File: src/rtl/ram_access_master.sv
// Load/store initiator for the word-addressed data RAM.
// Sub-word stores use read-modify-write; loads extract and extend the addressed lane.
module ram_access_master #(
   parameter int RAM_WORDS = 4096
) (
   input  logic        clk,
   input  logic        rst,
   input  logic        req_i,
   input  logic        we_i,
   input  logic [1:0]  size_i,
   input  logic        unsigned_i,
   input  logic [31:0] addr_i,
   input  logic [31:0] wdata_i,
   output logic        busy_o,
   output logic        done_o,
   output logic [31:0] rdata_o,
   output logic        misaligned_o,
   output logic        oob_o,
   output logic        ram_wr_en_o,
   output logic [31:0] ram_addr_o,
   output logic [31:0] ram_data_o,
   input  logic [31:0] ram_data_i
);

   typedef enum logic [1:0] {IDLE, ACCESS, WRITE, DONE} state_t;

   localparam logic [31:0] RAM_LIMIT = 32'(RAM_WORDS);

   state_t      state_reg;
   logic        we_q;
   logic [1:0]  size_q;
   logic        unsigned_q;
   logic [31:0] addr_q;
   logic [31:0] wdata_q;
   logic        done_reg;
   logic        mis_reg;
   logic        oob_reg;
   logic        wr_en_reg;
   logic [31:0] rdata_reg;
   logic [31:0] wr_data_reg;

   logic        mis_next;
   logic        oob_next;
   logic [3:0]  be_next;
   logic [31:0] wide_wdata;
   logic [31:0] merged_word;
   logic [31:0] lane_word;
   logic [31:0] load_data;

   // Request checks are evaluated on the incoming request so errors resolve at accept.
   always_comb begin
      mis_next = 1'b0;
      case (size_i)
         2'b00:   mis_next = 1'b0;
         2'b01:   mis_next = addr_i[0];
         2'b10:   mis_next = |addr_i[1:0];
         default: mis_next = 1'b1;
      endcase
   end

   assign oob_next = ({2'b00, addr_i[31:2]} >= RAM_LIMIT);

   always_comb begin
      be_next    = 4'b1111;
      wide_wdata = wdata_q;
      case (size_q)
         2'b00: begin
            be_next    = 4'b0001 << addr_q[1:0];
            wide_wdata = {4{wdata_q[7:0]}};
         end
         2'b01: begin
            be_next    = addr_q[1] ? 4'b1100 : 4'b0011;
            wide_wdata = {2{wdata_q[15:0]}};
         end
         default: begin
            be_next    = 4'b1111;
            wide_wdata = wdata_q;
         end
      endcase
   end

   genvar gi;
   generate
      for (gi = 0; gi < 4; gi++) begin : g_merge
         assign merged_word[8*gi +: 8] = be_next[gi] ? wide_wdata[8*gi +: 8]
                                                     : ram_data_i[8*gi +: 8];
      end
   endgenerate

   assign lane_word = ram_data_i >> {addr_q[1:0], 3'b000};

   always_comb begin
      load_data = ram_data_i;
      case (size_q)
         2'b00:   load_data = unsigned_q ? {24'd0, lane_word[7:0]}
                                         : {{24{lane_word[7]}}, lane_word[7:0]};
         2'b01:   load_data = unsigned_q ? {16'd0, lane_word[15:0]}
                                         : {{16{lane_word[15]}}, lane_word[15:0]};
         default: load_data = ram_data_i;
      endcase
   end

   always_ff @(posedge clk) begin
      if (rst) begin
         state_reg   <= IDLE;
         we_q        <= 1'b0;
         size_q      <= 2'b00;
         unsigned_q  <= 1'b0;
         addr_q      <= 32'd0;
         wdata_q     <= 32'd0;
         done_reg    <= 1'b0;
         mis_reg     <= 1'b0;
         oob_reg     <= 1'b0;
         wr_en_reg   <= 1'b0;
         rdata_reg   <= 32'd0;
         wr_data_reg <= 32'd0;
      end else begin
         done_reg  <= 1'b0;
         wr_en_reg <= 1'b0;
         case (state_reg)
            IDLE: begin
               if (req_i) begin
                  we_q       <= we_i;
                  size_q     <= size_i;
                  unsigned_q <= unsigned_i;
                  addr_q     <= addr_i;
                  wdata_q    <= wdata_i;
                  mis_reg    <= mis_next;
                  oob_reg    <= oob_next;
                  if (mis_next || oob_next) begin
                     state_reg <= DONE;
                     done_reg  <= 1'b1;
                  end else if (we_i && size_i == 2'b10) begin
                     state_reg   <= WRITE;
                     wr_en_reg   <= 1'b1;
                     wr_data_reg <= wdata_i;
                  end else begin
                     state_reg <= ACCESS;
                  end
               end
            end
            ACCESS: begin
               if (we_q) begin
                  state_reg   <= WRITE;
                  wr_en_reg   <= 1'b1;
                  wr_data_reg <= merged_word;
               end else begin
                  state_reg <= DONE;
                  done_reg  <= 1'b1;
                  rdata_reg <= load_data;
               end
            end
            WRITE: begin
               state_reg <= DONE;
               done_reg  <= 1'b1;
            end
            default: begin
               state_reg <= IDLE;
               mis_reg   <= 1'b0;
               oob_reg   <= 1'b0;
            end
         endcase
      end
   end

   assign busy_o       = (state_reg != IDLE);
   assign done_o       = done_reg;
   assign rdata_o      = rdata_reg;
   assign misaligned_o = mis_reg;
   assign oob_o        = oob_reg;
   assign ram_wr_en_o  = wr_en_reg;
   assign ram_addr_o   = {addr_q[31:2], 2'b00};
   assign ram_data_o   = wr_data_reg;

endmodule

File: config.mk
export PLATFORM = ihp-sg13g2
export DESIGN_NAME = ram_access_master
export DESIGN_NICKNAME = d
export VERILOG_FILES = /design/src/rtl/ram_access_master.sv
export SDC_FILE = /design/constraint.sdc
export NUM_CORES = 1
export LEC_CHECK = 0
export ABC_AREA = 1
export BUFFER_PORTS_ARGS = -buffer_cell sg13g2_buf_4
export CORE_MARGIN = 22
export CORE_UTILIZATION = 45
export DETAILED_ROUTE_END_ITERATION = 10
export HOLD_SLACK_MARGIN = 0.02
export MAX_ROUTING_LAYER = Metal4
export PLACE_DENSITY = 0.67
export SLEW_MARGIN = 20
export SYNTH_ARGS = -nofsm -noshare
export SYNTH_HDL_FRONTEND = slang
export SYNTH_SLANG_ARGS = --single-unit
File: constraint.sdc
create_clock -name clk -period 2 [get_ports clk]
set_input_delay 0.1 -clock clk [delete_from_list [all_inputs] [get_ports clk]]
set_output_delay 0.1 -clock clk [all_outputs]
set_load 0.01 [all_outputs]
# Word-level counts from Yosys, hierarchy flattened

Index checks and enable logic that the tools add are counted.

Bits in registers: 138
Bits in latches: 0
ROM bits: 0
RAM bits: 0
Input bits: 103
Word-level logic and storage cells: 73
Output and inout bits: 101
Memories: 0

$lt $le $gt $ge: 1
Bitwise gates (word level): 2
Reduce and logical (&&, ||, !) cells: 13
Multipliers: 0
Divide/modulo/power cells: 0
Multiplexer cells: 34
$add $sub $neg: 0
Shift-type cells: 2
Equal/unequal tests: 9

Operator list:

| cell                                                                | count |
|---|---|
| 2-to-1 mux 32 bit                                                   | 6 |
| case mux 32 bit (2 select lines)                                    | 3 |
| 2-to-1 mux 8 bit                                                    | 4 |
| right shift 32 x 5 -> 16 bit                                        | 1 |
| greater-or-equal comparator 30 x 13 -> 1 bit, second input constant | 1 |
| 2-to-1 mux 1 bit                                                    | 10 |
| inequality test 2 bit, second input constant                        | 4 |
| case mux 4 bit (2 select lines)                                     | 1 |
| == test 2 x 1 -> 1 bit, second input constant                       | 3 |
| logical NOT 2 bit                                                   | 3 |
| 2-to-1 mux 2 bit                                                    | 3 |
| case mux 1 bit (2 select lines)                                     | 3 |
| case mux 1 bit (3 select lines)                                     | 2 |
| case mux 2 bit (3 select lines)                                     | 1 |
| AND reduction 2 bit                                                 | 3 |
| AND reduction 5 bit                                                 | 1 |
| == test 2 bit, second input constant                                | 2 |
| 2-to-1 mux 4 bit                                                    | 1 |
| nonzero test 2 bit                                                  | 2 |
| OR reduction 2 bit                                                  | 2 |
| << shifter 1 x 2 -> 4 bit, first input constant                     | 1 |
| inverter 1 bit                                                      | 2 |
| logical AND 1 bit                                                   | 1 |
| logical OR 1 bit                                                    | 1 |

# Logic depth before layout (Yosys ltp)

Gate-level depths: netlist (run 1).

Word-level depth: 6
Depth in mapped cells: 11
Mapped depth without buffers: 10

# Least setup slack after synthesis (run 1)

Ideal clock, no wire load.

Path type: reg2reg
Start: reg addr_q[1]
End: reg rdata_reg[22] (netlist: rdata_o[22])
Path slack: 0.921 ns
Stages on the path, launching flop included: 10
Buffers on the path: 2
Clock period less this slack: 1.079 ns
Library setup time: 0.122 ns
Data required time: 1.878 ns
Data arrival time: 0.957 ns
Path through: dfrbpq_1 > buf_16 > nor2_2 > a22oi_1 > o21ai_1 > nand2_2 > nor2_2 > a21oi_2 > buf_8 > a21oi_2

Word-level cells in the longest chain between the ends: 3
Elaborated cells on any way between the ends: 4

Ends and longest elaborated chain:

| element                              | RTL line | text |
|---|---|---|
| from (decl)                          | 33       | `logic [31:0] addr_q;` |
| from (signal assigned)               | 126      | `addr_q <= addr_i;` |
| right shift 32 x 5 -> 16 bit *       | 90       | `assign lane_word = ram_data_i >> {addr_q[1:0], 3'b000};` |
| 2-to-1 mux 32 bit (on tied branches) | 97, 95   |  |
| case mux 32 bit (2 select lines) *   | 94       | `case (size_q)` |
| to (signal assigned)                 | 150      | `rdata_reg <= load_data;` |
| to (decl)                            | 39       | `logic [31:0] rdata_reg;` |

Every way passes the cells marked *; elsewhere a longest branch is shown, timed or not.
A chain may end at the register's enable or synchronous reset.

# Worst setup path in the final report (run 1)

Start: in addr_i[20]
End: reg wr_data_reg[8] (netlist: ram_data_o[8])

Word-level cells in the longest chain between the ends: 4

Ends and longest elaborated chain:

| element                                      | RTL line | text |
|---|---|---|
| from (decl)                                  | 12       | `input logic [31:0] addr_i,` |
| greater-or-equal comparator 30 x 13 -> 1 bit | 61       | `assign oob_next = ({2'b00, addr_i[31:2]} >= RAM_LIMIT);` |
| logical OR 1 bit                             | 130      | `if (mis_next \|\| oob_next) begin` |
| inequality test 2 bit (no source line)       | n/a      |  |
| AND reduction 5 bit (no source line)         | n/a      |  |
| to (signal assigned)                         | 136      | `wr_data_reg <= wdata_i;` |
| to (signal assigned)                         | 146      | `wr_data_reg <= merged_word;` |
| to (decl)                                    | 40       | `logic [31:0] wr_data_reg;` |

Every way passes these cells.

==> flow_summary.yaml, run 1 <==
detailed_routing:
  drtIter0Drc: 461
  post-route-drc-count: 0
  wire_per_inst_um: 25.72
  wl_mm: 38.73
  ant_nets: 0
  via_per_inst: 5.435
  dr.pass1.iters: 5
  vias: 8185
power:
  powerDensity_nw_per_um2: 428.0
  switching_share_pct: 21.35
  ir_drop_mv: 11.54
  clkPwrFrac_pct: 37.7
  power_leakage_nw: 783.4
  power_w: 0.009049
  seqPwrFrac_pct: 46.4
  p_comb_share_pct: 15.9
  intPower_w: 0.007116
  switchingPower_w: 0.001932
global_routing:
  grt_pass1_wl_mm: 58.46
  antenna_found_initial: 0
  grt_max_degree: 17
  grt_pass1_vias: 8405
  track_usage_pct: 14.61
  grt_remaining_overflow: 0
synthesis:
  synth_comb_area_leader: "compound AO/OA/AOI/OAI gates"
  post_synth_num_cell_types: 30
  synthesis.area_per_instance_um2: 14.11
  syn_area_um2: 14210
  synth_seq_area_share_pct: 47.59
  ys_ff_latch: 138
  synthCells: 1007
  synth_compound_area_share_pct: 23.30
  synthSimpleGateAreaFrac_pct: 17.22
  synth_xor_xnor_area_share_pct: 0
  synth_ff_type: "dfrbpq_1"
  ys_warn_count: 1
  synth_mux_area_share_pct: 0
clock_network:
  ctsResizeCount: 0
  cts.clk_slew.worst_paths_ns: 0.02
  cts.path.max_buffers: 3
  clockRootBuffer: "buf_8"
  htreeDepth: 5
  postCtsHoldBufs: 102
  cts_tree: "built"
  cts_buffers: 49
  post-cts-setup-buffers: 0
  clk_latency_ns: 0.38
  cts.sinks: 138
die:
  start_util_pct: 46.01
  die-area_um2: 49150
  die_w_um: 221.7
  nWellTaps: 0
  die_h_um: 221.7
  core_um2: 30880
  core.rowCount: 46
  ios: 204
cells_and_area:
  final_cell_mix: "buf_4, a21oi_1, o21ai_1"
  final_core_util_pct: 68.46
  final_common_cell: "buf_4"
  nFillCells: 1539
  fin_area_um2: 21140
  drive_above_1_share_pct: 21.12
  final_nets: 1601
  area_delta_synth_final_pct: 48.79
  num_antenna_cells: 0
timing:
  finalSetupViolCount: 0
  setup_tns_ns: 0
  drv_slew: 0
  slew_headroom_pct: 82.61
  tightestPinTransition_ns: 0.4361
  post-route-period-util_pct: 77.91
  hold_viol: 0
  rsz0062_at_grt: "no"
  drv_fanout: 1
  finalClockSkew_ns: 0.01730
  maxClockFrequency_mhz: 641.8
  period_needed_ns: 1.558
critical_path:
  r2r_slack_ns: 0.47
  cp_data_arrival_time_ns: 1.81
  crit_type: "in2reg"
  cp-start-kind: "input pin"
  end_kind: "flop"
  required_ns: 2.25
  critPathMaxFanout: 8
status:
  outcome: "complete, but fails checks"
  violations: "max-fanout violations"
place:
  gp_congestion: 0.6937
  io_buffers: 201
  dpl_cell_area_um2: 17920
  dp_hpwl_mm: 30.51
flow_run:
  drv_cap: 0
min_path:
  hp-class: "in2reg"
==> cells by family after synthesis <==
logic type,Yosys count
buffers and inverters,230
DFF,138
other,2
AOI/OAI and AO/OA,350
and+or+nand+nor,287
==> Yosys cell counts, types with 13 or more instances <==
| cell | count | area [um^2] |
|---|---|---|
| buf_2 | 22 | 199.6 |
| nor2_1 | 21 | 152.4 |
| a22oi_1 | 40 | 433.9 |
| nand2_2 | 21 | 228.6 |
| inv_2 | 14 | 101.6 |
| o21ai_1 | 142 | 1288 |
| nand3_1 | 47 | 426.4 |
| nor2_2 | 13 | 141.5 |
| nor2b_1 | 33 | 299.4 |
| buf_1 | 69 | 500.8 |
| a21oi_1 | 156 | 1415 |
| nand2_1 | 119 | 863.7 |
| inv_1 | 114 | 620.5 |
| dfrbpq_1 | 138 | 6760 |
| nand2b_1 | 15 | 136.1 |
==> per-layer routing <==
metal   wire (um)  part of all wire, %  GRT usage (%)
Metal2      20380                   53          26.68
Metal3      16940                   44          16.36
Metal5          0                    0              -
Metal4       1411                  3.6         0.2554
==> metrics by stage <==
step	setup WS [ns]	hold slack, ns	cells
final	0.4418	0.1197	1506
after global routing	0.3388	0.1101	1506
after CTS	0.4502	0.1002	1506
after detailed placement	0.4823	0.2581	1345
after global placement	0.5081	0.2646	1345
after floorplan	0.9210	0.1987	1145
==> cell type report <==
class / instances / area [um^2] / area share, %
flip-flops and latches: 138 / 6760 / 31.98
clock inverters: 10 / 54.43 / 0.2575
clock buffers: 49 / 1504 / 7.115
repair buffers: 403 / 5316 / 25.15
multi-input cells: 637 / 5757 / 27.23
inverters: 129 / 733.0 / 3.467
tie cells: 140 / 1016 / 4.806
==> path summary, 6_finish.rpt <==
check,end,cells after the start,startpoint
worst min register to register,wdata_q[8],2,wdata_q[8]
worst max register to register,addr_q[2],9,state_reg[1]
worst min-delay path,rdata_o[7],5,ram_data_i[15]
worst max-delay path,ram_data_o[8],14,addr_i[20]
==> worst max-delay path, stage by stage <==
cell and delay, ns:
dlygate4sd3_1 0.38, buf_4 0.09, inv_2 0.03, nand2_1 0.08
nor2_2 0.08, nand2_2 0.08, nor3_2 0.13, nand3_1 0.14
buf_1 0.19, buf_1 0.17, buf_1 0.17, nand3_1 0.06
nand2_1 0.05, nor2b_1 0.06
==> power groups by stage <==
stage                     logic (W)  clock network (W)  registers (W)
after floorplan            0.000737                  0        0.00421
after global placement      0.00127                  0        0.00422
after detailed placement    0.00129                  0        0.00423
after CTS                   0.00142            0.00343        0.00420
after global routing        0.00157            0.00358        0.00422
final                       0.00144            0.00341        0.00420
(Power assumes the default switching activity.)
==> run 2, diff against run 1 <==
- clock period: 2 -> 1.56 ns (I/O delays scaled with it)
==> flow_summary.yaml, run 2 (same netlist as run 1, synthesis figures left out) <==
status:
  outcome: "complete, but fails checks"
  violations: "max-fanout violations"
detailed_routing:
  wire_per_inst_um: 25.69
  vias: 8235
  ant_nets: 0
  via_per_inst: 5.414
  post-route-drc-count: 0
  wl_mm: 39.07
  drtIter0Drc: 447
  dr.pass1.iters: 5
global_routing:
  grt_pass1_vias: 8612
  grt_pass1_wl_mm: 59.09
  grt_remaining_overflow: 0
  antenna_found_initial: 0
  grt_max_degree: 17
  track_usage_pct: 14.78
die:
  die_w_um: 221.7
  nWellTaps: 0
  core_um2: 30880
  core.rowCount: 46
  die_h_um: 221.7
  ios: 204
  start_util_pct: 46.01
  die-area_um2: 49150
critical_path:
  r2r_slack_ns: 0.07
  cp-start-kind: "flop"
  cp_data_arrival_time_ns: 1.74
  critPathMaxFanout: 8
  end_kind: "flop"
  crit_type: "reg2reg"
  max_stage_delay_ns: 0.41
  slowest_stage: "dlygate4sd3_1"
  worstPathCellList: "inv_1, nor2_2, inv_4, nor2_2, inv_4, buf_1, buf_4, a21oi_1, a21oi_1, dlygate4sd3_1"
  required_ns: 1.81
timing:
  hold_viol: 0
  tightestPinTransition_ns: 0.3700
  slew_headroom_pct: 85.25
  drv_fanout: 1
  period_needed_ns: 1.491
  finalClockSkew_ns: 0.006140
  post-route-period-util_pct: 95.59
  drv_slew: 0
  hold_slack_ns: 0.07823
  finalSetupViolCount: 0
  maxClockFrequency_mhz: 670.6
cells_and_area:
  final_common_cell: "buf_4"
  area_delta_synth_final_pct: 50.54
  nFillCells: 1505
  final_cell_mix: "buf_4, a21oi_1, o21ai_1"
  num_antenna_cells: 0
  final_nets: 1616
  drive_above_1_share_pct: 22.22
clock_network:
  cts.clk_slew.worst_paths_ns: 0.03
  clockRootBuffer: "buf_8"
  cts_tree: "built"
  htreeDepth: 5
  cts_buffers: 49
  cts.sinks: 138
  clk_latency_ns: 0.37
  cts.path.max_buffers: 3
flow_run:
  drv_cap: 0
power:
  powerDensity_nw_per_um2: 544.1
  intPower_w: 0.009171
  p_comb_share_pct: 16.3
  seqPwrFrac_pct: 46.3
  ir_drop_mv: 26.49
  clkPwrFrac_pct: 37.4
  power_w: 0.01164
  switchingPower_w: 0.002466
  power_leakage_nw: 774.3
  switching_share_pct: 21.19
place:
  io_buffers: 201
  dp_hpwl_mm: 30.59
  gp_congestion: 0.6925
min_path:
  hp-class: "in2reg"
-- run 2: cell types whose count changed in the layout (fill, tap and decap cells not counted), moves of 3 or more --
cell / previous run / this run
buf_2: 4 / 14
buf_1: 96 / 90
buf_4: 201 / 206
buf_8: 33 / 36
dlygate4sd3_1: 102 / 105
-- run 2: worst paths after layout --
| kind | start | to | cells after the start |
|---|---|---|---|
| setup / recovery | state_reg[0] | rdata_o[6] | 10 |
| setup reg to reg | state_reg[0] | rdata_o[6] | 10 |
| hold reg to reg | misaligned_o | misaligned_o | 2 |
| hold / removal | ram_data_i[15] | rdata_o[15] | 5 |
-- run 2: cell type report --
cell class / instances / area [um^2] / area share [%]
Sequential cell: 138 / 6760 / 31.61
Clock buffer: 49 / 1504 / 7.032
Timing Repair Buffer: 418 / 5556 / 25.97
Multi-Input combinational cell: 637 / 5761 / 26.93
Inverter: 129 / 738.5 / 3.452
Tie cell: 140 / 1016 / 4.750
Clock inverter: 10 / 54.43 / 0.2545
-- run 2: critical path: cells and delay by family (launching register included) --
kind / cells / cell delay, ns
AOI/OAI and AO/OA: 2 / 0.15
buffers and inverters: 6 / 0.80
DFF: 1 / 0.20
and+or+nand+nor: 2 / 0.21
-- run 2: power groups by stage --
| stage | Combinational [W] | Clock, W | Sequential, W |
|---|---|---|---|
| after CTS | 0.00185 | 0.00440 | 0.00539 |
| final | 0.00190 | 0.00435 | 0.00539 |
| after detailed placement | 0.00167 | 0 | 0.00542 |
| after global routing | 0.00208 | 0.00459 | 0.00541 |
| after floorplan | 0.000945 | 0 | 0.00540 |
| after global placement | 0.00165 | 0 | 0.00542 |
-- run 2: stage by stage --
stage	setup TNS (ns)	util [%]	worst slack (ns)	instance area, um^2	instances
global route	-0.01681	69.27	-0.008253	21390	1521
floorplan	0	-	0.4810	15210	1145
finish	0	69.27	0.06882	21390	1521
global placement	0	58.47	0.1645	18060	1356
CTS	0	69.07	0.01167	21330	1520
detailed placement	0	58.47	0.1211	18060	1356
-- run 2: repair_timing --
item	4_1_cts	5_1_grt
hold endpoints to repair	116	0
setup endpoints to repair	0	5
gates resized for setup	0	11
setup buffers	0	1
hold buffers	105	0
-- run 2: metal layers --
layer | vias to the layer above | wire [um] | global-route usage, %
Metal4 | 0 | 1441 | 0.3284
Metal1 | 4291 | - | -
Metal5 | - | 0 | -
Metal2 | 3715 | 20440 | 26.61
Metal3 | 229 | 17190 | 16.79
